This run uses the IHP SG13G2 PDK with a modified .lib file. The gates' delay, capacitance and power values were changed, so the results differ from those of the original IHP SG13G2. The other PDK files (.lef, .gds, wire RC) are unchanged.

--- config.mk ---
export PLATFORM = ihp-sg13g2
export DESIGN_NAME = mem_arbiter
export DESIGN_NICKNAME = d
export VERILOG_FILES = /design/src/rtl/mem_arbiter_pkg.sv /design/src/rtl/rr_arb2.sv /design/src/rtl/mem_arbiter.sv
export SDC_FILE = /design/constraint.sdc
export NUM_CORES = 1
export LEC_CHECK = 0
export BUFFER_PORTS_ARGS = -buffer_cell sg13g2_buf_2
export CORE_MARGIN = 18
export CORE_UTILIZATION = 45
export DETAILED_ROUTE_END_ITERATION = 16
export GPL_TIMING_DRIVEN = 0
export LIB_FILES = /design/modified/sg13g2_stdcell_typ_1p20V_25C.lib
export PLACE_DENSITY = 0.72
export SETUP_SLACK_MARGIN = 0.5
export SYNTH_ARGS = -nofsm -noshare
export SYNTH_HDL_FRONTEND = slang
export SYNTH_HIERARCHICAL = 1
export SYNTH_SLANG_ARGS = --single-unit
export TNS_END_PERCENT = 1
--- constraint.sdc ---
create_clock -name clk -period 4.93 [get_ports clk]
set_clock_uncertainty 0.2 [all_clocks]
set_input_delay 0.2465 -clock clk [delete_from_list [all_inputs] [get_ports clk]]
set_output_delay 0.2465 -clock clk [all_outputs]
set_load 0.005 [all_outputs]
--- src/rtl/mem_arbiter_pkg.sv ---
// Shared definitions for the mem_arbiter block.
//   state_e : arbiter FSM encodings (IDLE=0, BUSY=1)
//   port_e  : requester ids (PORT_I = instruction fetch, PORT_D = data access)
//   req_t   : request latched at grant and replayed to mem_system while BUSY
package mem_arbiter_pkg;

  typedef enum logic {
    ST_IDLE = 1'b0,
    ST_BUSY = 1'b1
  } state_e;

  typedef enum logic {
    PORT_I = 1'b0,
    PORT_D = 1'b1
  } port_e;

  typedef struct packed {
    logic [15:0] addr;
    logic [15:0] wdata;
    logic        wr;
    port_e       port;
  } req_t;

endpackage

--- src/rtl/rr_arb2.sv ---
// Two-way round-robin arbiter, purely combinational.
//   req[1:0]  in  request vector, bit 0 = fetch port, bit 1 = data port
//   last      in  port id granted most recently
//   enable    in  arbitration allowed this cycle
//   gnt[1:0]  out one-hot grant (all zero when disabled or idle)
//   next_last out value of last after this cycle's grant
module rr_arb2 (
  input  logic [1:0] req,
  input  logic       last,
  input  logic       enable,
  output logic [1:0] gnt,
  output logic       next_last
);

  always_comb begin
    gnt       = 2'b00;
    next_last = last;
    if (enable) begin
      unique case (req)
        2'b01:   gnt = 2'b01;
        2'b10:   gnt = 2'b10;
        // Tie: the port that did not win last time goes first.
        2'b11:   gnt = last ? 2'b01 : 2'b10;
        default: gnt = 2'b00;
      endcase
      if (gnt != 2'b00) next_last = gnt[1];
    end
  end

endmodule

--- src/rtl/mem_arbiter.sv ---
// Shares one mem_system between the fetch port and the data port.
// One access in flight at a time: a request is granted in IDLE, latched,
// and replayed on the mem_* pins for every BUSY cycle until mem_Done.
// Completion is a registered one-cycle done pulse with read data.
// A watchdog turns a hung access into an error completion (data 0).
//   clk, rst                         clock, synchronous active-high reset
//   i_req/i_addr -> i_gnt/i_done/i_data            fetch port (read only)
//   d_req/d_wr/d_addr/d_wdata -> d_gnt/d_done/d_rdata   data port
//   mem_Addr/mem_DataIn/mem_Rd/mem_Wr                   to mem_system
//   mem_DataOut/mem_Done/mem_err                        from mem_system
//   err                              sticky error, cleared only by rst
module mem_arbiter
  import mem_arbiter_pkg::*;
#(
  parameter int TIMEOUT = 64,
  parameter int CNT_W   = 7
) (
  input  logic        clk,
  input  logic        rst,
  input  logic        i_req,
  input  logic [15:0] i_addr,
  output logic        i_gnt,
  output logic        i_done,
  output logic [15:0] i_data,
  input  logic        d_req,
  input  logic        d_wr,
  input  logic [15:0] d_addr,
  input  logic [15:0] d_wdata,
  output logic        d_gnt,
  output logic        d_done,
  output logic [15:0] d_rdata,
  output logic [15:0] mem_Addr,
  output logic [15:0] mem_DataIn,
  output logic        mem_Rd,
  output logic        mem_Wr,
  input  logic [15:0] mem_DataOut,
  input  logic        mem_Done,
  input  logic        mem_err,
  output logic        err
);

  state_e           state_q, state_d;
  port_e            last_q, last_d;
  req_t             req_q, req_d;
  logic [CNT_W-1:0] wd_q, wd_d;
  logic             err_q, err_d;
  logic             i_done_q, i_done_d;
  logic             d_done_q, d_done_d;
  logic [15:0]      i_data_q, i_data_d;
  logic [15:0]      d_rdata_q, d_rdata_d;

  logic [1:0] arb_req, arb_gnt;
  logic       arb_next_last;
  logic       arb_en;
  logic       accept, busy, timeout_hit, complete;

  assign arb_req = {d_req, i_req};
  assign arb_en  = (state_q == ST_IDLE);

  rr_arb2 u_arb (
    .req      (arb_req),
    .last     (last_q),
    .enable   (arb_en),
    .gnt      (arb_gnt),
    .next_last(arb_next_last)
  );

  assign busy   = (state_q == ST_BUSY);
  assign accept = |arb_gnt;
  // mem_Done in the watchdog's last cycle wins: that is a normal completion.
  assign timeout_hit = busy && !mem_Done && (wd_q == CNT_W'(TIMEOUT - 1));
  assign complete    = busy && (mem_Done || timeout_hit);

  // ---------------- FSM: state register ----------------
  always_ff @(posedge clk) begin
    if (rst) state_q <= ST_IDLE;
    else     state_q <= state_d;
  end

  // ---------------- FSM: next state ----------------
  always_comb begin
    state_d = state_q;
    unique case (state_q)
      ST_IDLE: if (accept)   state_d = ST_BUSY;
      ST_BUSY: if (complete) state_d = ST_IDLE;
      default: state_d = ST_IDLE;
    endcase
  end

  // ---------------- FSM: outputs ----------------
  // mem_* are idle-low outside BUSY so mem_system sees a gap between accesses.
  always_comb begin
    i_gnt      = arb_gnt[0];
    d_gnt      = arb_gnt[1];
    mem_Addr   = 16'h0000;
    mem_DataIn = 16'h0000;
    mem_Rd     = 1'b0;
    mem_Wr     = 1'b0;
    if (busy) begin
      mem_Addr   = req_q.addr;
      mem_DataIn = req_q.wdata;
      mem_Rd     = !req_q.wr;
      mem_Wr     = req_q.wr;
    end
  end

  // ---------------- datapath next state ----------------
  always_comb begin
    req_d     = req_q;
    last_d    = last_q;
    wd_d      = wd_q;
    err_d     = err_q;
    i_done_d  = 1'b0;
    d_done_d  = 1'b0;
    i_data_d  = i_data_q;
    d_rdata_d = d_rdata_q;

    if (accept) begin
      last_d = port_e'(arb_next_last);
      wd_d   = '0;
      if (arb_gnt[1]) begin
        req_d = '{addr: d_addr, wdata: d_wdata, wr: d_wr, port: PORT_D};
      end else begin
        // Fetches are always reads with a zero data bus.
        req_d = '{addr: i_addr, wdata: 16'h0000, wr: 1'b0, port: PORT_I};
      end
    end

    if (busy) wd_d = wd_q + CNT_W'(1);

    if (busy && (mem_err || timeout_hit)) err_d = 1'b1;

    if (complete) begin
      if (req_q.port == PORT_I) begin
        i_done_d = 1'b1;
        i_data_d = mem_Done ? mem_DataOut : 16'h0000;
      end else begin
        d_done_d  = 1'b1;
        d_rdata_d = (mem_Done && !req_q.wr) ? mem_DataOut : 16'h0000;
      end
    end
  end

  // ---------------- datapath registers ----------------
  always_ff @(posedge clk) begin
    if (rst) begin
      req_q     <= '{addr: 16'h0000, wdata: 16'h0000, wr: 1'b0, port: PORT_I};
      last_q    <= PORT_I;
      wd_q      <= '0;
      err_q     <= 1'b0;
      i_done_q  <= 1'b0;
      d_done_q  <= 1'b0;
      i_data_q  <= 16'h0000;
      d_rdata_q <= 16'h0000;
    end else begin
      req_q     <= req_d;
      last_q    <= last_d;
      wd_q      <= wd_d;
      err_q     <= err_d;
      i_done_q  <= i_done_d;
      d_done_q  <= d_done_d;
      i_data_q  <= i_data_d;
      d_rdata_q <= d_rdata_d;
    end
  end

  assign i_done  = i_done_q;
  assign d_done  = d_done_q;
  assign i_data  = i_data_q;
  assign d_rdata = d_rdata_q;
  assign err     = err_q;

endmodule

--- ihp-sg13g2_excerpts/config.mk ---
# From ihp-sg13g2/config.mk (excerpt)
# A value set with ?= is a default, which the design's own settings replace.
export DONT_USE_CELLS += \
sg13g2_lgcp_1 \
sg13g2_sighold \
sg13g2_slgcp_1 \
sg13g2_dfrbp_2
export CORE_MARGIN ?= 17.5
export PLACE_DENSITY ?= 0.65
export MIN_ROUTING_LAYER    ?= Metal2
export MAX_ROUTING_LAYER    ?= Metal5
--- ihp-sg13g2_excerpts/tech.lef ---
# From ihp-sg13g2/lef/sg13g2_tech.lef (excerpt)
LAYER Metal2
  TYPE ROUTING ;
  DIRECTION VERTICAL ;
  PITCH 0.48 ;
  WIDTH 0.20 ;
END Metal2
LAYER Metal3
  TYPE ROUTING ;
  DIRECTION HORIZONTAL ;
  PITCH 0.42 ;
  WIDTH 0.20 ;
END Metal3
LAYER Metal4
  TYPE ROUTING ;
  DIRECTION VERTICAL ;
  PITCH 0.48 ;
  WIDTH 0.20 ;
END Metal4
LAYER Metal5
  TYPE ROUTING ;
  DIRECTION HORIZONTAL ;
  PITCH 0.42 ;
  WIDTH 0.20 ;
END Metal5
# From ihp-sg13g2/lef/sg13g2_stdcell.lef (excerpt)
SITE CoreSite
  CLASS CORE ;
  SIZE 0.48 BY 3.78 ;
END CoreSite
--- ihp-sg13g2_excerpts/setRC.tcl ---
# From ihp-sg13g2/setRC.tcl (excerpt)
# Resistance in kohm and capacitance in pF, per um of wire. Final timing uses extracted values instead.
set_layer_rc -layer Metal2 -resistance 2.53519E-03 -capacitance 1.69121E-04
set_layer_rc -layer Metal3 -resistance 1.54329E-03 -capacitance 1.82832E-04
set_layer_rc -layer Metal4 -resistance 6.31424E-04 -capacitance 1.66454E-04
set_layer_rc -layer Metal5 -resistance 6.84051E-04 -capacitance 8.57431E-05
set_wire_rc -signal -resistance 2.07259E-03 -capacitance 1.73072E-04
set_wire_rc -clock -resistance 2.48603E-03 -capacitance 1.44812E-04
--- ihp-sg13g2_excerpts/modified/cells.lib ---
/* modified .lib: these are not the original PDK's values */
/* Excerpt of the modified library that the flow read. It holds, for a selection of cell families,
   the type with the most instances after synthesis (run 1). Some cells of the worst setup path
   after layout (run 1) are included. Some of that path's arcs have their delay table, with only the
   index points near the path's slews and loads. Where several tables fit an arc's edges, the
   slowest sets its delay; tables that set no delay on this path are left out. Further tables are
   examples, with their first few index points only. Everything else is left out. */
/* /design/modified/sg13g2_stdcell_typ_1p20V_25C.lib (modified) */
library (sg13g2_stdcell_typ_1p20V_25C) {
  delay_model : table_lookup;
  capacitive_load_unit (1,pf);
  leakage_power_unit : "1pW";
  time_unit : "1ns";
  voltage_unit : "1V";
  input_threshold_pct_fall : 50;
  input_threshold_pct_rise : 50;
  nom_voltage : 1.2;
  output_threshold_pct_fall : 50;
  output_threshold_pct_rise : 50;
  slew_lower_threshold_pct_fall : 20;
  slew_lower_threshold_pct_rise : 20;
  slew_upper_threshold_pct_fall : 80;
  slew_upper_threshold_pct_rise : 80;
  power_lut_template (POWER_7x7ds1) {
    variable_1 : input_transition_time;
    variable_2 : total_output_net_capacitance;
  }
  lu_table_template (TIMING_DELAY_7x7ds1) {
    variable_1 : input_net_transition;
    variable_2 : total_output_net_capacitance;
  }
  power_lut_template (passive_POWER_7x1ds1) {
    variable_1 : input_transition_time;
  }
  cell (sg13g2_a21oi_1) {
    area : 9.072;
    cell_leakage_power : 60.6728;
    pin (Y) {
      direction : "output";
      function : "!((A1*A2)+B1)";
      timing () {
        related_pin : "B1";
        timing_sense : negative_unate;
        timing_type : combinational;
        when : "(A1 * !A2)";
        cell_rise (TIMING_DELAY_7x7ds1) {
          index_1 ("0.0186, 0.0966, 0.174");
          index_2 ("0.001, 0.0234");
          values ( \
            "0.0451368, 0.18144", \
            "0.0729037, 0.217381", \
            "0.0898241, 0.251657" \
          );
        }
      }
    }
    pin (A1) {
      direction : "input";
      capacitance : 0.00247141;
    }
    pin (A2) {
      direction : "input";
      capacitance : 0.00250058;
    }
    pin (B1) {
      direction : "input";
      capacitance : 0.0023602;
    }
  }
  cell (sg13g2_and2_1) {
    area : 9.072;
    cell_leakage_power : 92.1987;
    pin (X) {
      direction : "output";
      function : "(A*B)";
      timing () {
        related_pin : "A";
        timing_sense : positive_unate;
        timing_type : combinational;
        cell_rise (TIMING_DELAY_7x7ds1) {
          index_1 ("0.0186, 0.0966");
          index_2 ("0.001, 0.0234");
          values ( \
            "0.0755791, 0.153993", \
            "0.112275, 0.191799" \
          );
        }
      }
    }
    pin (A) {
      direction : "input";
      capacitance : 0.00259341;
    }
    pin (B) {
      direction : "input";
      capacitance : 0.00258684;
    }
  }
  cell (sg13g2_buf_1) {
    area : 7.2576;
    cell_leakage_power : 72.8092;
    pin (X) {
      direction : "output";
      function : "A";
      timing () {
        related_pin : "A";
        timing_sense : positive_unate;
        timing_type : combinational;
        cell_rise (TIMING_DELAY_7x7ds1) {
          index_1 ("0.0186, 0.0966");
          index_2 ("0.039, 0.0648");
          values ( \
            "0.171602, 0.249285", \
            "0.208305, 0.285865" \
          );
        }
      }
    }
    pin (A) {
      direction : "input";
      capacitance : 0.00248973;
    }
  }
  cell (sg13g2_dfrbpq_1) {
    area : 48.9888;
    cell_leakage_power : 377.782;
    pin (Q) {
      direction : "output";
      function : "IQ";
      timing () {
        related_pin : "CLK";
        timing_sense : non_unate;
        timing_type : rising_edge;
        cell_fall (TIMING_DELAY_7x7ds1) {
          index_1 ("0.0186, 0.0966");
          index_2 ("0.001, 0.0234, 0.039");
          values ( \
            "0.237599, 0.322042, 0.375346", \
            "0.295517, 0.380154, 0.433669" \
          );
        }
      }
    }
    pin (CLK) {
      direction : "input";
      capacitance : 0.00329592;
      internal_power () {
        rise_power (passive_POWER_7x1ds1) {
          index_1 ("0.0186, 0.0966, 0.174");
          values ( \
            "0.0107154, 0.0103407, 0.0103663" \
          );
        }
      }
    }
    pin (D) {
      direction : "input";
      capacitance : 0.00168935;
    }
    pin (RESET_B) {
      direction : "input";
      capacitance : 0.00605313;
    }
    ff (IQ,IQN) {
      clear : "RESET_B'";
      clocked_on : "CLK";
      next_state : "D";
    }
  }
  cell (sg13g2_inv_1) {
    area : 5.4432;
    cell_leakage_power : 29.6115;
    pin (Y) {
      direction : "output";
      function : "!(A)";
      timing () {
        related_pin : "A";
        timing_sense : negative_unate;
        timing_type : combinational;
        cell_rise (TIMING_DELAY_7x7ds1) {
          index_1 ("0.0966, 0.174, 0.3294");
          index_2 ("0.001, 0.0234");
          values ( \
            "0.0561651, 0.179604", \
            "0.0697376, 0.227052", \
            "0.0866445, 0.300453" \
          );
        }
      }
    }
    pin (A) {
      direction : "input";
      capacitance : 0.00252336;
    }
  }
  cell (sg13g2_mux2_1) {
    area : 18.144;
    cell_leakage_power : 123.169;
    pin (X) {
      direction : "output";
      function : "(!S*A0)+(S*A1)";
      timing () {
        related_pin : "S";
        timing_sense : negative_unate;
        timing_type : combinational;
        when : "(A0 * !A1)";
        cell_fall (TIMING_DELAY_7x7ds1) {
          index_1 ("0.0966, 0.174, 0.3294");
          index_2 ("0.001, 0.0234");
          values ( \
            "0.287227, 0.397455", \
            "0.322754, 0.432786", \
            "0.373716, 0.483904" \
          );
        }
      }
    }
    pin (A0) {
      direction : "input";
      capacitance : 0.00239127;
    }
    pin (A1) {
      direction : "input";
      capacitance : 0.00248076;
    }
    pin (S) {
      direction : "input";
      capacitance : 0.00434327;
    }
  }
  cell (sg13g2_nand2_1) {
    area : 7.2576;
    pin (Y) {
      direction : "output";
      function : "!(A*B)";
      timing () {
        related_pin : "B";
        timing_sense : negative_unate;
        timing_type : combinational;
        cell_fall (TIMING_DELAY_7x7ds1) {
          index_1 ("0.0966, 0.174, 0.3294");
          index_2 ("0.001, 0.0234, 0.039");
          values ( \
            "0.0895416, 0.24759, 0.344292", \
            "0.110957, 0.294539, 0.396003", \
            "0.1385, 0.371379, 0.485541" \
          );
        }
      }
    }
    pin (A) {
      direction : "input";
      capacitance : 0.00291479;
    }
    pin (B) {
      direction : "input";
      capacitance : 0.0030079;
    }
  }
  cell (sg13g2_nand3_1) {
    area : 9.072;
    cell_leakage_power : 55.7983;
    pin (Y) {
      direction : "output";
      function : "!(A*B*C)";
      internal_power () {
        related_pin : "C";
        rise_power (POWER_7x7ds1) {
          index_1 ("0.0186, 0.0966, 0.174");
          index_2 ("0.001, 0.0234, 0.039");
          values ( \
            "0.00272419, 0.002738, 0.00269211", \
            "0.00247827, 0.00261441, 0.0026077", \
            "0.00254764, 0.00254908, 0.0025859" \
          );
        }
      }
    }
    pin (A) {
      direction : "input";
      capacitance : 0.00290857;
    }
    pin (B) {
      direction : "input";
      capacitance : 0.00303958;
    }
    pin (C) {
      direction : "input";
      capacitance : 0.00300896;
    }
  }
  cell (sg13g2_nor2_1) {
    area : 7.2576;
    cell_leakage_power : 36.4863;
    pin (Y) {
      direction : "output";
      function : "!(A+B)";
      timing () {
        related_pin : "B";
        timing_sense : negative_unate;
        timing_type : combinational;
        cell_fall (TIMING_DELAY_7x7ds1) {
          index_1 ("0.0966, 0.174");
          index_2 ("0.001, 0.0234");
          values ( \
            "0.0682505, 0.189254", \
            "0.0861789, 0.243568" \
          );
        }
      }
    }
    pin (A) {
      direction : "input";
      capacitance : 0.00288865;
    }
    pin (B) {
      direction : "input";
      capacitance : 0.00277311;
    }
  }
  cell (sg13g2_o21ai_1) {
    area : 9.072;
    cell_leakage_power : 65.8528;
    pin (Y) {
      direction : "output";
      function : "!((A1+A2)*B1)";
      timing () {
        related_pin : "A2";
        timing_sense : negative_unate;
        timing_type : combinational;
        cell_rise (TIMING_DELAY_7x7ds1) {
          index_1 ("0.0186, 0.0966, 0.174");
          index_2 ("0.001, 0.0234, 0.039");
          values ( \
            "0.0707654, 0.2618, 0.391721", \
            "0.106356, 0.30491, 0.435256", \
            "0.131336, 0.347022, 0.477898" \
          );
        }
      }
      internal_power () {
        related_pin : "B1";
        rise_power (POWER_7x7ds1) {
          index_1 ("0.0186, 0.0966, 0.174");
          index_2 ("0.001, 0.0234");
          values ( \
            "0.00117378, 0.00152972", \
            "0.00106748, 0.00136613", \
            "0.00117025, 0.00126587" \
          );
        }
      }
    }
    pin (A1) {
      direction : "input";
      capacitance : 0.003911;
    }
    pin (A2) {
      direction : "input";
      capacitance : 0.0038751;
    }
    pin (B1) {
      direction : "input";
      capacitance : 0.00372317;
    }
  }
  cell (sg13g2_or2_1) {
    area : 9.072;
    cell_leakage_power : 70.0859;
    pin (X) {
      direction : "output";
      function : "(A+B)";
      timing () {
        related_pin : "A";
        timing_sense : positive_unate;
        timing_type : combinational;
        cell_rise (TIMING_DELAY_7x7ds1) {
          index_1 ("0.0186, 0.0966");
          index_2 ("0.001, 0.0234");
          values ( \
            "0.0800407, 0.173724", \
            "0.132813, 0.22724" \
          );
        }
      }
    }
    pin (A) {
      direction : "input";
      capacitance : 0.00291312;
    }
    pin (B) {
      direction : "input";
      capacitance : 0.0027106;
    }
  }
  cell (sg13g2_tiehi) {
    area : 7.2576;
    cell_leakage_power : 26.7104;
    pin (L_HI) {
      direction : "output";
      function : "1";
    }
  }
}
The following results are with the modified .lib, not the original.
### Word level (Yosys, flattened, before mapping)

Cells that the tools add are included.

* bits in registers: 78
* input bits: 71
* output and inout port bits: 71

* add/subtract/negate cells: 1
* equality and inequality tests: 4
* bitwise gates (word level): 3
* reduce and logical (&&, ||, !) cells: 16
* muxes and demuxes: 18

Operators by type and width (count)
* $mux 16: 4
* $mux 34: 1
* $mux 7: 2
* $add 7x1->7 const B: 1
* $eq 7x6->1 const B: 1
* $mux 1: 6
* $mux 2: 3
* $pmux 2 s3: 1
* $logic_and 1x1->1: 5
* $eq 2x2->1 const B: 2
* $reduce_and 2->1: 2
* $reduce_bool 2->1: 2
* $reduce_or 2->1: 2
* $not 1->1: 3
* $reduce_and 3->1: 1
* $eq 2x1->1 const B: 1
* $logic_not 1->1: 2
* $logic_or 1x1->1: 2
* $pmux 1 s2: 1

### Depth between registers and ports, before layout

Gate-level depths: netlist (run 1).

* depth after elaboration: 7
* depth in mapped cells: 10

### Hierarchy

Netlist (run 1), hierarchy kept.

Modules (own cells, without submodules)
* mem_arbiter: times used 1, cells each 471, area an instance 7531.0 µm²
* rr_arb2: times used 1, cells each 7, area an instance 63.5 µm²

### Worst setup path after synthesis (run 1)

Ideal clock, no wire load.

* path kind: flip-flop to flip-flop
* start: register state_q (netlist: busy)
* end: register req_q[25] (netlist name)
* data required time: 4526 ps
* arrival time: 1654 ps
* clock period less this slack: 2058 ps
* stages on the path, launching flop included: 10
* path slack: 2872 ps
* path buffers: 3
* cell sequence: dfrbpq_1 > buf_1 > inv_1 > nand2_1 > a21oi_1 > buf_2 > buf_2 > mux2_1 > o21ai_1 > nor2_1

* longest elaborated chain between the ends: 2
* elaborated cells on any way between the ends: 3
* classes of those cells: mux (2); reduce/logical (1)

Ends and longest elaborated chain
* from (decl): line mem_arbiter.sv:42 `state_e state_q, state_d;`
* from (signal assigned): line mem_arbiter.sv:77 `else state_q <= state_d;`
* $mux 2: line rr_arb2.sv:18 `if (enable) begin`
* net i_gnt: line mem_arbiter.sv:22 `output logic i_gnt,`
* $reduce_or 2->1: line mem_arbiter.sv:69 `assign accept = |arb_gnt;`
* to (signal assigned): line mem_arbiter.sv:147 `req_q <= '{addr: 16'h0000, wdata: 16'h0000, wr: 1'b0, port: PORT_I};`
* to (signal assigned): line mem_arbiter.sv:156 `req_q <= req_d;`
* to (decl): line mem_arbiter.sv:44 `req_t req_q, req_d;`

The timed path passes the listed nets, and every way through them passes these cells.
A chain may end at the register's enable or synchronous reset.

### Worst setup path after layout (run 1)

* start: register state_q (netlist: busy)
* end: register req_q[29] (netlist name)

* longest elaborated chain between the ends: 2
* elaborated cells on any way between the ends: 3
* classes of those cells: mux (2); reduce/logical (1)

Ends and longest elaborated chain (line)
* $mux 2 (*): rr_arb2.sv:18
* $mux 34 / $reduce_or 2->1 (equally long branches): mem_arbiter.sv:121, mem_arbiter.sv:69

Mark *: on every way between the ends. The rest lies on a longest branch, timed or not.

### Use of the excerpt's cells after synthesis (run 1)

Cells by type
* dfrbpq_1: count 78, total area 3821.1 µm²
* nand3_1: count 50, total area 453.6 µm²
* o21ai_1: count 38, total area 344.7 µm²
* nand2_1: count 37, total area 268.5 µm²
* and2_1: count 35, total area 317.5 µm²
* a21oi_1: count 31, total area 281.2 µm²
* buf_1: count 26, total area 188.7 µm²
* nor2_1: count 26, total area 188.7 µm²
* inv_1: count 21, total area 114.3 µm²
* mux2_1: count 18, total area 326.6 µm²
* or2_1: count 15, total area 136.1 µm²
* tiehi: count 1, total area 7.3 µm²
* other types (20): count 102, total area 1146.1 µm²
* total: count 478, total area 7594.5 µm²

### Slew, load and delay along the final worst setup path (run 1)

Extracted parasitics: loads include the wires, and delays are computed at the effective capacitance, not at the whole load.

* path kind: flip-flop to flip-flop
* launch clock arrival: 0.3734 ns

Arc by arc
* dfrbpq_1: timing arc CLK -> Q, edge in and out rise -> fall, wire delay to the input 0.0000 ns, input slew 0.0387 ns, load capacitance 0.0184 pF, arc delay 0.3182 ns, arrival at the output 0.6916 ns
* buf_1: timing arc A -> X, edge in and out fall -> fall, wire delay to the input 0.0003 ns, input slew 0.0992 ns, load capacitance 0.0140 pF, arc delay 0.1285 ns, arrival at the output 0.8204 ns
* buf_1: timing arc A -> X, edge in and out fall -> fall, wire delay to the input 0.0001 ns, input slew 0.0573 ns, load capacitance 0.0354 pF, arc delay 0.1637 ns, arrival at the output 0.9842 ns
* inv_1: timing arc A -> Y, edge in and out fall -> rise, wire delay to the input 0.0002 ns, input slew 0.1242 ns, load capacitance 0.0227 pF, arc delay 0.1922 ns, arrival at the output 1.1766 ns
* nand2_1: timing arc B -> Y, edge in and out rise -> fall, wire delay to the input 0.0002 ns, input slew 0.1648 ns, load capacitance 0.0030 pF, arc delay 0.1242 ns, arrival at the output 1.3010 ns
* a21oi_1: timing arc B1 -> Y, edge in and out fall -> rise, wire delay to the input 0.0000 ns, input slew 0.0692 ns, load capacitance 0.0163 pF, arc delay 0.1596 ns, arrival at the output 1.4606 ns
* buf_2: timing arc A -> X, edge in and out rise -> rise, wire delay to the input 0.0001 ns, input slew 0.1626 ns, load capacitance 0.0208 pF, arc delay 0.1570 ns, arrival at the output 1.6176 ns
* buf_1: timing arc A -> X, edge in and out rise -> rise, wire delay to the input 0.0002 ns, input slew 0.0608 ns, load capacitance 0.0499 pF, arc delay 0.2237 ns, arrival at the output 1.8415 ns
* buf_2: timing arc A -> X, edge in and out rise -> rise, wire delay to the input 0.0003 ns, input slew 0.2242 ns, load capacitance 0.0204 pF, arc delay 0.1731 ns, arrival at the output 2.0148 ns
* buf_1: timing arc A -> X, edge in and out rise -> rise, wire delay to the input 0.0001 ns, input slew 0.0621 ns, load capacitance 0.0506 pF, arc delay 0.2262 ns, arrival at the output 2.2412 ns
* mux2_1: timing arc S -> X, edge in and out rise -> fall, wire delay to the input 0.0014 ns, input slew 0.2276 ns, load capacitance 0.0067 pF, arc delay 0.3684 ns, arrival at the output 2.6110 ns
* o21ai_1: timing arc A2 -> Y, edge in and out fall -> rise, wire delay to the input 0.0001 ns, input slew 0.0744 ns, load capacitance 0.0068 pF, arc delay 0.1469 ns, arrival at the output 2.7580 ns
* nor2_1: timing arc B -> Y, edge in and out rise -> fall, wire delay to the input 0.0001 ns, input slew 0.1342 ns, load capacitance 0.0021 pF, arc delay 0.0840 ns, arrival at the output 2.8422 ns

* arrival time: 2.8422 ns
* data required time: 4.9070 ns
* path slack: 2.0648 ns

The following results are with the modified .lib, not the original.
==> results.md, run 1 <==
- Sequential share of the synthesized area: between 50% and 60%
- XOR/XNOR share of the synthesized area: 0%
- Mux contribution to synthesized area: under 10%
- GRT Total Usage: a little under a tenth
- Max frequency: roughly 0.35 GHz
- Failing checks: max-fanout violations
- R2R depth: 12
- Worst-Skew Late Latency: 0.37 ns
- Drt wl/cell: between 20 and 25 µm
- Fillers: 890
- Routed vias/inst: 5.29
- Commonest non-fill, non-tap cells in the layout: 152 x buf_2, 78 x dfrbpq_1, 78 x tiehi
- Hold_buf cts: 37
- Die H: about 170 µm
- Largest net degree at the start of global routing: 17
- Layout overhead on the synthesized area: 41.0%
- Psw: 0.312 mW
- Root Buffer: buf_4
- Slew Viols, Final: 0
- Average footprint of a synthesized cell: between 15 and 20 µm²
- Main combinational cell family by area after synthesis: simple AND/OR/NAND/NOR gates
- Routed Antenna Nets: 0
- Post-synthesis simple-gate area fraction: about 28%
- TritonCTS Sinks: 78
- Hold Path Origin: d_addr[14]
- Crit path DAT: around 2.8 ns
- Pins over their fanout limit: 1
- Period utilization: about three fifths
- Worst setup path class: reg2reg
- DR pass1 iterations: 6
- P_int: 1.31 mW
- Cell Area, Placed: just under 0.01 mm²
- Synth Register Bits: 78
- Critical Path Fanout Max: 8
- Global-route wire length before repair: about 30000 µm
- Min Tclk post-route: 2.87 ns
- Nets: between 800 and 900
- Net Sw Frac: between 10% and 20%
- Core Util, Final: between 60% and 70%
- Grt ovf: 0
- Top-area cell type share of the netlist area: ~50%
- Setup violations, final: 0
- Via count: between 4000 and 5000
- Clock power frac: 29.9%
- Multi-input logic area: between 0.003 and 0.004 mm²
- Largest cells by area after synthesis: dfrbpq_1 50%, nand3_1 6.0%, o21ai_1 4.5%, mux2_1 4.3%, and2_1 4.2%
- DPL Wire Length: about 15000 µm
- Design area: between 0.01 and 0.015 mm²
- Crit path launch: busy
- Cell Pwr Density: approximately 150 mW/mm²
- Tapcell Cnt: 0
- IO Count: 142
- IO Port Bufs: between 100 and 150
- Die X: 166 µm
- Most common cell after layout, fill and taps aside: buf_2
- Core area: 0.0167 mm²
- Die area: around 0.028 mm²
- Number of library cell types mapped by synthesis: 32
- Setup crit end: req_q[29]
- Reg2reg start: busy
- Worst Setup Start Kind: flip-flop
- Gate power share: between 10% and 20%
- First DRT Iteration DRCs: ~240
- Num CTS Buffers: 17
- Post-Syn Instances: 478
- Diodes inserted: 0
- Crit path required time: ~4.9 ns
- H-tree level count: 4
- RR Endpoint: req_q[29]
- # rows: 34
- Reg power frac: a little under three fifths
- Synth warnings: 4
- Clock Pin Slew Worst Setup and Hold Paths: 0.04 ns
- Setup_tns: 0 ns
- Hold Fails Final Rpt: 0
- Max Cap Violations: 0
- Maximum vdd drop: 1500 µV
- Vias in the first global route: about 4400
- CTS tree: done
- Slew margin rel.: a little under 80%
- Leak pwr: ~230 nW
- Antenna violations before repair: 0
- WHS: about 0.015 ns
- Synthesized area: 0.00760 mm²
- Largest area contributor in the netlist: dfrbpq_1
- Reg-to-reg slack, setup: just over 2 ns
- DRC errors left: 0
- Worst-Margin Slew: around 0.54 ns
- Clock Path Buffers: 2
- Compound-Gate Fraction of Synth Area: a little over a tenth
- Outcome: complete, but fails checks
- Number of gates resized after cts: 0
- RSZ-0062 raised after global routing: false
- Worst hold path class: in2reg
- Total wire length: 19100 µm
- Post-CTS Setup Inserts: 0
- Layout cell share with drive strength beyond 1: a little under a quarter
- GP Congestion: about 0.57
- Setup crit end kind: flip-flop
- Storage cell area: 0.00382 mm²
- Starting Density: a little under half
==> synthesized netlist by cell type <==
library cell,n
a22oi_1,15
mux2_1,18
nand2_2,1
nor2_1,26
nand3b_1,18
buf_2,9
buf_8,3
inv_1,21
and2_1,35
buf_1,26
nand4_1,5
nand2_1,37
a21oi_2,1
nand3_1,50
nor3_2,3
or4_1,1
buf_4,2
nand2b_1,17
a21oi_1,31
or3_1,1
nor4_1,1
inv_2,1
or2_1,15
tiehi,1
a221oi_1,1
nor3_1,1
and3_1,2
o21ai_1,38
nor2b_1,18
nor2_2,1
dfrbpq_1,78
nor4_2,1
==> worst max-delay path, cell delays in order, from the launching register on <==
cell and delay [ns]:
dfrbpq_1 0.32, buf_1 0.13, buf_1 0.16, inv_1 0.19
nand2_1 0.12, a21oi_1 0.16, buf_2 0.16, buf_1 0.22
buf_2 0.17, buf_1 0.23, mux2_1 0.37, o21ai_1 0.15
nor2_1 0.08
==> stage by stage <==
step / setup WS [ns] / cells / power, mW
after floorplan: 2.87 / 555 / 1.02
after global placement: 2.45 / 696 / 1.10
after detailed placement: 2.10 / 732 / 1.12
after CTS: 2.09 / 788 / 1.63
after global routing: 1.82 / 788 / 1.68
final: 2.06 / 788 / 1.62
==> power by group through the flow <==
stage	Clock (mW)	Combinational, mW	Sequential, mW
after floorplan	0	0.123	0.902
after global placement	0	0.196	0.905
after detailed placement	0	0.214	0.907
after CTS	0.495	0.236	0.897
after global routing	0.519	0.260	0.900
final	0.484	0.237	0.897
==> registers in the layout, summed over array words and instances, names as in the netlist <==
register	cells
last_q	1
d_done	1
wd_q	7
req_q	34
d_rdata	16
i_data	16
busy	1
i_done	1
err	1
==> metal layers <==
metal / wire (µm) / global-route usage, % / vias up
Metal5: 0 / 0 / -
Metal4: 503 / 0 / 0
Metal3: 8420 / 14.5 / 103
Metal2: 10200 / 24.5 / 1850
Metal1: - / - / 2219
==> worst min path at each step <==
stage                              to  slack (ns)  cells past startpoint
after global placement    d_rdata[13]        0.24                      2
after CTS                   req_q[32]      0.0002                      4
after global routing        req_q[18]      0.0003                      4
after detailed placement   d_rdata[3]        0.24                      2
after floorplan            d_rdata[0]        0.19                      2
final                       req_q[32]        0.01                      4
==> final cells by class <==
cell class | count | area share [%]
inverter | 22 | 1.14
multi-input combinational | 337 | 30.6
clock buffer | 19 | 3.83
tie | 78 | 5.29
timing repair buffer | 214 | 20.0
buffer | 40 | 3.46
sequential | 78 | 35.7
==> kinds of logic after synthesis <==
group           after synthesis
mux                          18
buf+inv                      62
simple gates                233
compound gates               86
flops                        78
other cells                   1
No activity file was read; power rests on OpenSTA's default activity.
==> inputs of run 2 (changes only) <==
==> constraint.sdc (replaced) <==
create_clock -name clk -period 3 [get_ports clk]
set_clock_uncertainty 0.2 [all_clocks]
set_input_delay 0.15 -clock clk [delete_from_list [all_inputs] [get_ports clk]]
set_output_delay 0.15 -clock clk [all_outputs]
set_load 0.005 [all_outputs]
The following results are with the modified .lib, not the original.
==> results.md, run 2 (same netlist as run 1, synthesis figures left out) <==
- Outcome: complete, but fails checks
- Failing checks: max-fanout violations
- IO Count: 142 (unchanged)
- Tapcell Cnt: 0 (unchanged)
- Crit path DAT: 2.34 ns (-0.50 ns)
- Psw: 0.520 mW (+66%)
- Most common cell after layout, fill and taps aside: buf_2
- DRC errors left: 0 (unchanged)
- GRT Total Usage: 9.75% (+0.31 points)
- Die H: 166 µm (unchanged)
- R2R depth: 12 (unchanged)
- Die area: 0.0275 mm² (unchanged)
- Slew Viols, Final: 0 (unchanged)
- Reg power frac: 54.9% (-0.5 points)
- Clock Pin Slew Worst Setup and Hold Paths: 0.04 ns (about the same)
- Setup violations, final: 0 (unchanged)
- Layout cell share with drive strength beyond 1: 23.9% (+0.75 points)
- Worst setup path class: reg2reg
- Maximum vdd drop: 2910 µV (+94%)
- Die X: 166 µm (unchanged)
- DR pass1 iterations: 4 (-2)
- Setup_tns: 0 ns (unchanged)
- Max Cap Violations: 0 (unchanged)
- # rows: 34 (unchanged)
- Min Tclk post-route: 2.37 ns (-0.493 ns)
- GR Layer Usage Metal4: 0.148% (+0.15 points)
- Hold Fails Final Rpt: 0 (unchanged)
- Worst-Skew Late Latency: 0.38 ns (about the same)
- CTS tree: done
- Root Buffer: buf_4
- Drt wl/cell: 24.6 µm (+1.7%)
- Reg2reg start: busy
- Crit path required time: 2.97 ns (-1.94 ns)
- Layout overhead on the synthesized area: 45.2%
- Post-CTS Setup Inserts: 0 (unchanged)
- Core Util, Final: 66.2% (+1.9 points)
- Global routing usage on Metal2: 25.5% (+0.95 points)
- Max frequency: 0.422 GHz (+21%)
- Setup crit end: req_q[31]
- Diodes inserted: 0 (unchanged)
- Clock power frac: 29.6% (-0.3 points)
- Worst Setup Start Kind: flip-flop
- Clock Path Buffers: 2 (unchanged)
- GP Congestion: 0.574 (unchanged)
- Slew margin rel.: 78.8% (+0.36 points)
- WHS: 0.0427 ns (+0.0279 ns)
- Grt ovf: 0 (unchanged)
- DPL Wire Length: 14700 µm (unchanged)
- Gate power share: 15.5% (+0.9 points)
- Cells after DPL: 732 (unchanged)
- Reg-to-reg slack, setup: 0.63 ns (-1.44 ns)
- Worst-Margin Slew: 0.531 ns (-0.00912 ns)
- TritonCTS Sinks: 78 (unchanged)
- RR Endpoint: req_q[31]
- H-tree level count: 4 (unchanged)
- Commonest non-fill, non-tap cells in the layout: 156 x buf_2, 78 x tiehi, 77 x dfrbpq_1
- Largest register FFs: 34 (unchanged)
- Total wire length: 19800 µm (+3.9%)
- Worst hold path class: in2reg
- Largest net degree at the start of global routing: 17 (unchanged)
- Final non-filler cell total: 805 (+2.2%)
- Global-route wire length before repair: 31000 µm (+3.3%)
- Routed vias/inst: 5.42 (+2.3%)
- RSZ-0062 raised after global routing: true
- Antenna violations before repair: 0 (unchanged)
- Largest Register: req_q
- Leak pwr: 224 nW (-1.2%)
- GRT Metal3 Usage: 14.7% (+0.24 points)
- Nets: 876 (+2.0%)
- Critical Path Fanout Max: 8 (unchanged)
- Setup crit end kind: flip-flop
- Gr busiest metal: Metal2
- Pins over their fanout limit: 1 (unchanged)
- Pwr Total: 2.69 mW (+66%)
- P_int: 2.17 mW (+66%)
- Vias in the first global route: 4512 (+2.7%)
- Routed Antenna Nets: 0 (unchanged)
- Period utilization: 79.1% (+21 points)
- Net Sw Frac: 19.3% (+0.045 points)
- Cell Pwr Density: 244 mW/mm² (+61%)
- Num CTS Buffers: 17 (unchanged)
- Via count: 4362 (+4.6%)
- Starting Density: 45.6% (unchanged)
- Core area: 0.0167 mm² (unchanged)
- IO Port Bufs: 141 (unchanged)
- First DRT Iteration DRCs: 261 (+11%)
- Crit path launch: busy
==> run 2: cell count changes in the layout (fill, tap and decap cells not counted) <==
cell and delta:
a21oi_2 +1, dfrbpq_2 +1, dlygate4sd3_1 +17, dfrbpq_1 -1, inv_1 -1, buf_1 -7
inv_2 +1, buf_4 +3, a21oi_1 -1, buf_2 +4
==> run 2: worst min-delay path by stage <==
stage / from / to / slack (ns) / cells after the start
6_report: i_addr[0] / req_q[18] / 0.04 / 4
3_3_place_gp: d_wdata[3] / req_q[5] / 0.18 / 3
3_5_place_dp: d_wdata[5] / req_q[7] / 0.18 / 3
2_1_floorplan: mem_DataOut[0] / d_rdata[0] / 0.1 / 2
5_1_grt: i_addr[0] / req_q[18] / 0.02 / 4
4_1_cts: i_addr[1] / req_q[19] / 0.01 / 4
==> run 2: timing repair <==
item                       in CTS  in global routing
pin swaps                       0                  1
gates resized for setup         6                  7
hold endpoints to repair       68                  0
setup endpoints to repair      25                 51
gates cloned                    0                  0
hold buffers                   54                  0
==> run 2: per-layer routing <==
metal   wire (µm)  vias up  part of all wire [%]
Metal5         32        -                  0.16
Metal3       8570      132                    43
Metal2      10600     1969                    53
Metal4        652        6                   3.3
Metal1          -     2255                     -
==> run 2: area by class of cell <==
cell class / instances / area [µm²]
inverter: 22 / 123
multi-input combinational: 337 / 3280
timing repair buffer: 231 / 2450
fill: 852 / 5630
sequential: 78 / 3820
tie: 78 / 566
clock buffer: 19 / 410
buffer: 40 / 370
==> run 2: worst max-delay path, cell delays in order (launching register included) <==
cell,delay (ns)
dfrbpq_2,0.31
buf_1,0.11
buf_2,0.14
inv_2,0.10
nand2_1,0.12
a21oi_2,0.11
buf_2,0.14
buf_4,0.15
buf_2,0.12
buf_4,0.14
mux2_1,0.30
o21ai_1,0.13
nor2_1,0.10
==> run 2: through the flow <==
stage / area (µm²) / setup WS (ns)
floorplan: 8150 / 0.942
global placement: 9430 / 0.515
global route: 11000 / 0.465
CTS: 11000 / 0.501
finish: 11000 / 0.628
detailed placement: 9690 / 0.169
==> run 2: power by group through the flow <==
stage | combinational, mW | sequential, mW | clock (mW)
6_report | 0.417 | 1.47 | 0.796
5_1_grt | 0.456 | 1.48 | 0.852
4_1_cts | 0.408 | 1.47 | 0.814
3_5_place_dp | 0.352 | 1.49 | 0
3_3_place_gp | 0.322 | 1.49 | 0
2_1_floorplan | 0.202 | 1.48 | 0
==> inputs of run 3 (changes only) <==
--- a/config.mk
+++ b/config.mk
@@ -11,7 +11,7 @@
 export DETAILED_ROUTE_END_ITERATION = 16
 export GPL_TIMING_DRIVEN = 0
 export LIB_FILES = /design/modified/sg13g2_stdcell_typ_1p20V_25C.lib
-export PLACE_DENSITY = 0.72
+export PLACE_DENSITY = 0.75
 export SETUP_SLACK_MARGIN = 0.5
 export SYNTH_ARGS = -nofsm -noshare
 export SYNTH_HDL_FRONTEND = slang
==> constraint.sdc (replaced) <==
create_clock -name clk -period 1.97 [get_ports clk]
set_clock_uncertainty 0.2 [all_clocks]
set_input_delay 0.0985 -clock clk [delete_from_list [all_inputs] [get_ports clk]]
set_output_delay 0.0985 -clock clk [all_outputs]
set_load 0.005 [all_outputs]
The following results are with the modified .lib, not the original.
==> results.md, run 3 (same netlist as run 1, synthesis figures left out) <==
- Max frequency: 0.513 GHz (+22%)
- DRC errors left: 0 (unchanged)
- CP dominant cell by count: buf_16
- GRT Total Usage: 10.4% (+0.67 points)
- DPL Wire Length: 14500 µm (-1.4%)
- # rows: 34 (unchanged)
- Antenna violations before repair: 0 (unchanged)
- Total wire length: 21400 µm (+8.2%)
- Cell chain of the critical path: buf_8, buf_16, inv_8, nand2_2, a21oi_2, buf_8, buf_16, buf_16, buf_1, mux2_1, o21ai_1, nor2_1
- Root Buffer: buf_4
- Slew Viols, Final: 0 (unchanged)
- Vias in the first global route: 4714 (+4.5%)
- Commonest non-fill, non-tap cells in the layout: 166 x buf_2, 78 x tiehi, 74 x dfrbpq_1
- Num CTS Buffers: 17 (unchanged)
- Setup violations, final: 0 (unchanged)
- Worst hold path class: in2reg
- Hold Fails Final Rpt: 1 (+1)
- Worst setup path class: reg2reg
- Outcome: complete, but fails checks
- RSZ-0062 raised after global routing: true
- Pins over their fanout limit: 1 (unchanged)
- Buf/Inv on CP: 7 (unchanged)
- Grt ovf: 0 (unchanged)
- Worst hold stages: 5 (+1)
- Period utilization: 99.0% (+20 points)
- GP Congestion: 0.562 (-2.1%)
- Worst-Skew Late Latency: 0.39 ns (about the same)
- Starting Density: 45.6% (unchanged)
- Max Cap Violations: 0 (unchanged)
- R2R depth: 12 (unchanged)
- CTS tree: done
- Fillers: 686 (-19%)
- Die H: 166 µm (unchanged)
- Final worst setup slack: 0.0191 ns (-0.609 ns)
- Worst path depth: 12 (unchanged)
- Largest Register: req_q
- Routed vias/inst: 5.47 (+0.97%)
- DR pass1 iterations: 5 (+1)
- Crit path required time: 1.96 ns (-1.01 ns)
- Maximum vdd drop: 3360 µV (+16%)
- Diodes inserted: 0 (unchanged)
- Setup crit end kind: flip-flop
- Core area: 0.0167 mm² (unchanged)
- Die area: 0.0275 mm² (unchanged)
- Largest net degree at the start of global routing: 17 (unchanged)
- First DRT Iteration DRCs: 330 (+26%)
- Via count: 4678 (+7.2%)
- WHS: -0.0954 ns (-0.138 ns)
- Cell Pwr Density: 362 mW/mm² (+48%)
- Crit path DAT: 1.94 ns (-0.40 ns)
- Largest register FFs: 34 (unchanged)
- Hold_buf cts: 68 (+26%)
- Layout cell share with drive strength beyond 1: 28.7% (+4.8 points)
- Slowest-stage cell, CP: dfrbpq_2
- Pre-CTS setup slack: -0.352 ns (-0.521 ns)
- Drt wl/cell: 25.1 µm (+1.9%)
- Worst-Margin Slew: 0.281 ns (-0.249 ns)
- Nets: 913 (+4.2%)
- Slowest stage delay, CP: 0.33 ns (+0.02 ns)
- Failing checks: negative hold slack, max-fanout violations
- IO Port Bufs: 141 (unchanged)
- Die X: 166 µm (unchanged)
- Largest delay contributor family on the critical path: buffers and inverters
- TritonCTS Sinks: 78 (unchanged)
- Cells after DPL: 732 (unchanged)
- Clock Path Buffers: 2 (unchanged)
- Tapcell Cnt: 0 (unchanged)
- Layout overhead on the synthesized area: 61.0%
- Final non-filler cell total: 855 (+6.2%)
- Routed Antenna Nets: 0 (unchanged)
- Clock Pin Slew Worst Setup and Hold Paths: 0.04 ns (about the same)
- Most common cell after layout, fill and taps aside: buf_2
- Slew margin rel.: 88.8% (+9.9 points)
- H-tree level count: 4 (unchanged)
- Worst Setup Start Kind: flip-flop
- Min Tclk post-route: 1.95 ns (-0.421 ns)
- IO Count: 142 (unchanged)
- Critical Path Fanout Max: 8 (unchanged)
- Leak pwr: 220 nW (-1.7%)
- Global-route wire length before repair: 32900 µm (+6.3%)
-- run 3: cell types whose count changed in the layout (fill, tap and decap cells not counted), moves of 2 or more --
cell           before  now
buf_2             156  166
dfrbpq_1           77   74
buf_1              55   50
nand2_2             1    3
dfrbpq_2            1    4
buf_16              0    7
nor2_2              1    4
nor2_1             26   23
buf_8              19   40
buf_4               6    9
dlygate4sd3_1      54   68
nand2_1            37   35
-- run 3: routing by layer --
metal	routed length, µm	part of all wire (%)	track usage (%)	vias up
Metal4	1070	5.0	0.230	0
Metal1	-	-	-	2341
Metal2	11600	54	28.1	2145
Metal5	0	0	0	-
Metal3	8800	41	15.0	192
-- run 3: final cells by class --
cell class | count | area (µm²) | share of cell area (%)
repair buffers | 268 | 3250 | 26.6
inverters | 22 | 140 | 1.14
flip-flops and latches | 78 | 3830 | 31.3
tie cells | 78 | 566 | 4.63
plain buffers | 40 | 613 | 5.02
clock buffers | 32 | 504 | 4.13
multi-input cells | 337 | 3320 | 27.2
-- run 3: where the power goes --
group	total [mW]	switching (mW)	internal, mW
Clock	1.34	0.498	0.845
Sequential	2.25	0.0416	2.21
Combinational	0.830	0.333	0.497
Total	4.42	0.872	3.55
-- run 3: final timing paths --
kind / startpoint / end / slack, ns
min reg2reg: d_rdata[2] / d_rdata[2] / 0.25
min: d_req / last_q / -0.1
max: busy / req_q[28] / 0.02
max reg2reg: busy / req_q[28] / 0.02
-- run 3: worst reg2reg max path: cells and delay by family (launching register included) --
kind | cells | stage delay [ns]
AND/OR/NAND/NOR | 2 | 0.16
flip-flops | 1 | 0.33
multiplexers | 1 | 0.27
AO/OA/AOI/OAI | 2 | 0.22
buffers and inverters | 7 | 0.57
-- run 3: repair_timing --
action                                 4_1_cts  5_1_grt
cloned                                       0        0
endpoints found under the hold margin       68        1
setup endpoints to repair                  114      114
pin swaps                                   10       53
setup buffers                               21        2
resized for setup                           55       51
-- run 3: metrics by stage --
| step | setup TNS (ns) | util [%] | hold WS, ns | power (mW) | cell area (µm²) |
|---|---|---|---|---|---|
| finish | 0 | 73.4 | -0.0954 | 4.42 | 12200 |
| global route | -0.590 | 73.4 | -0.114 | 4.56 | 12200 |
| CTS | 0 | 71.0 | -0.134 | 4.35 | 11800 |
| detailed placement | -13.34 | 58.8 | 0.130 | 2.83 | 9800 |
| global placement | 0 | 57.2 | 0.126 | 2.78 | 9530 |
| floorplan | 0 | - | 0.0454 | 2.59 | 8260 |
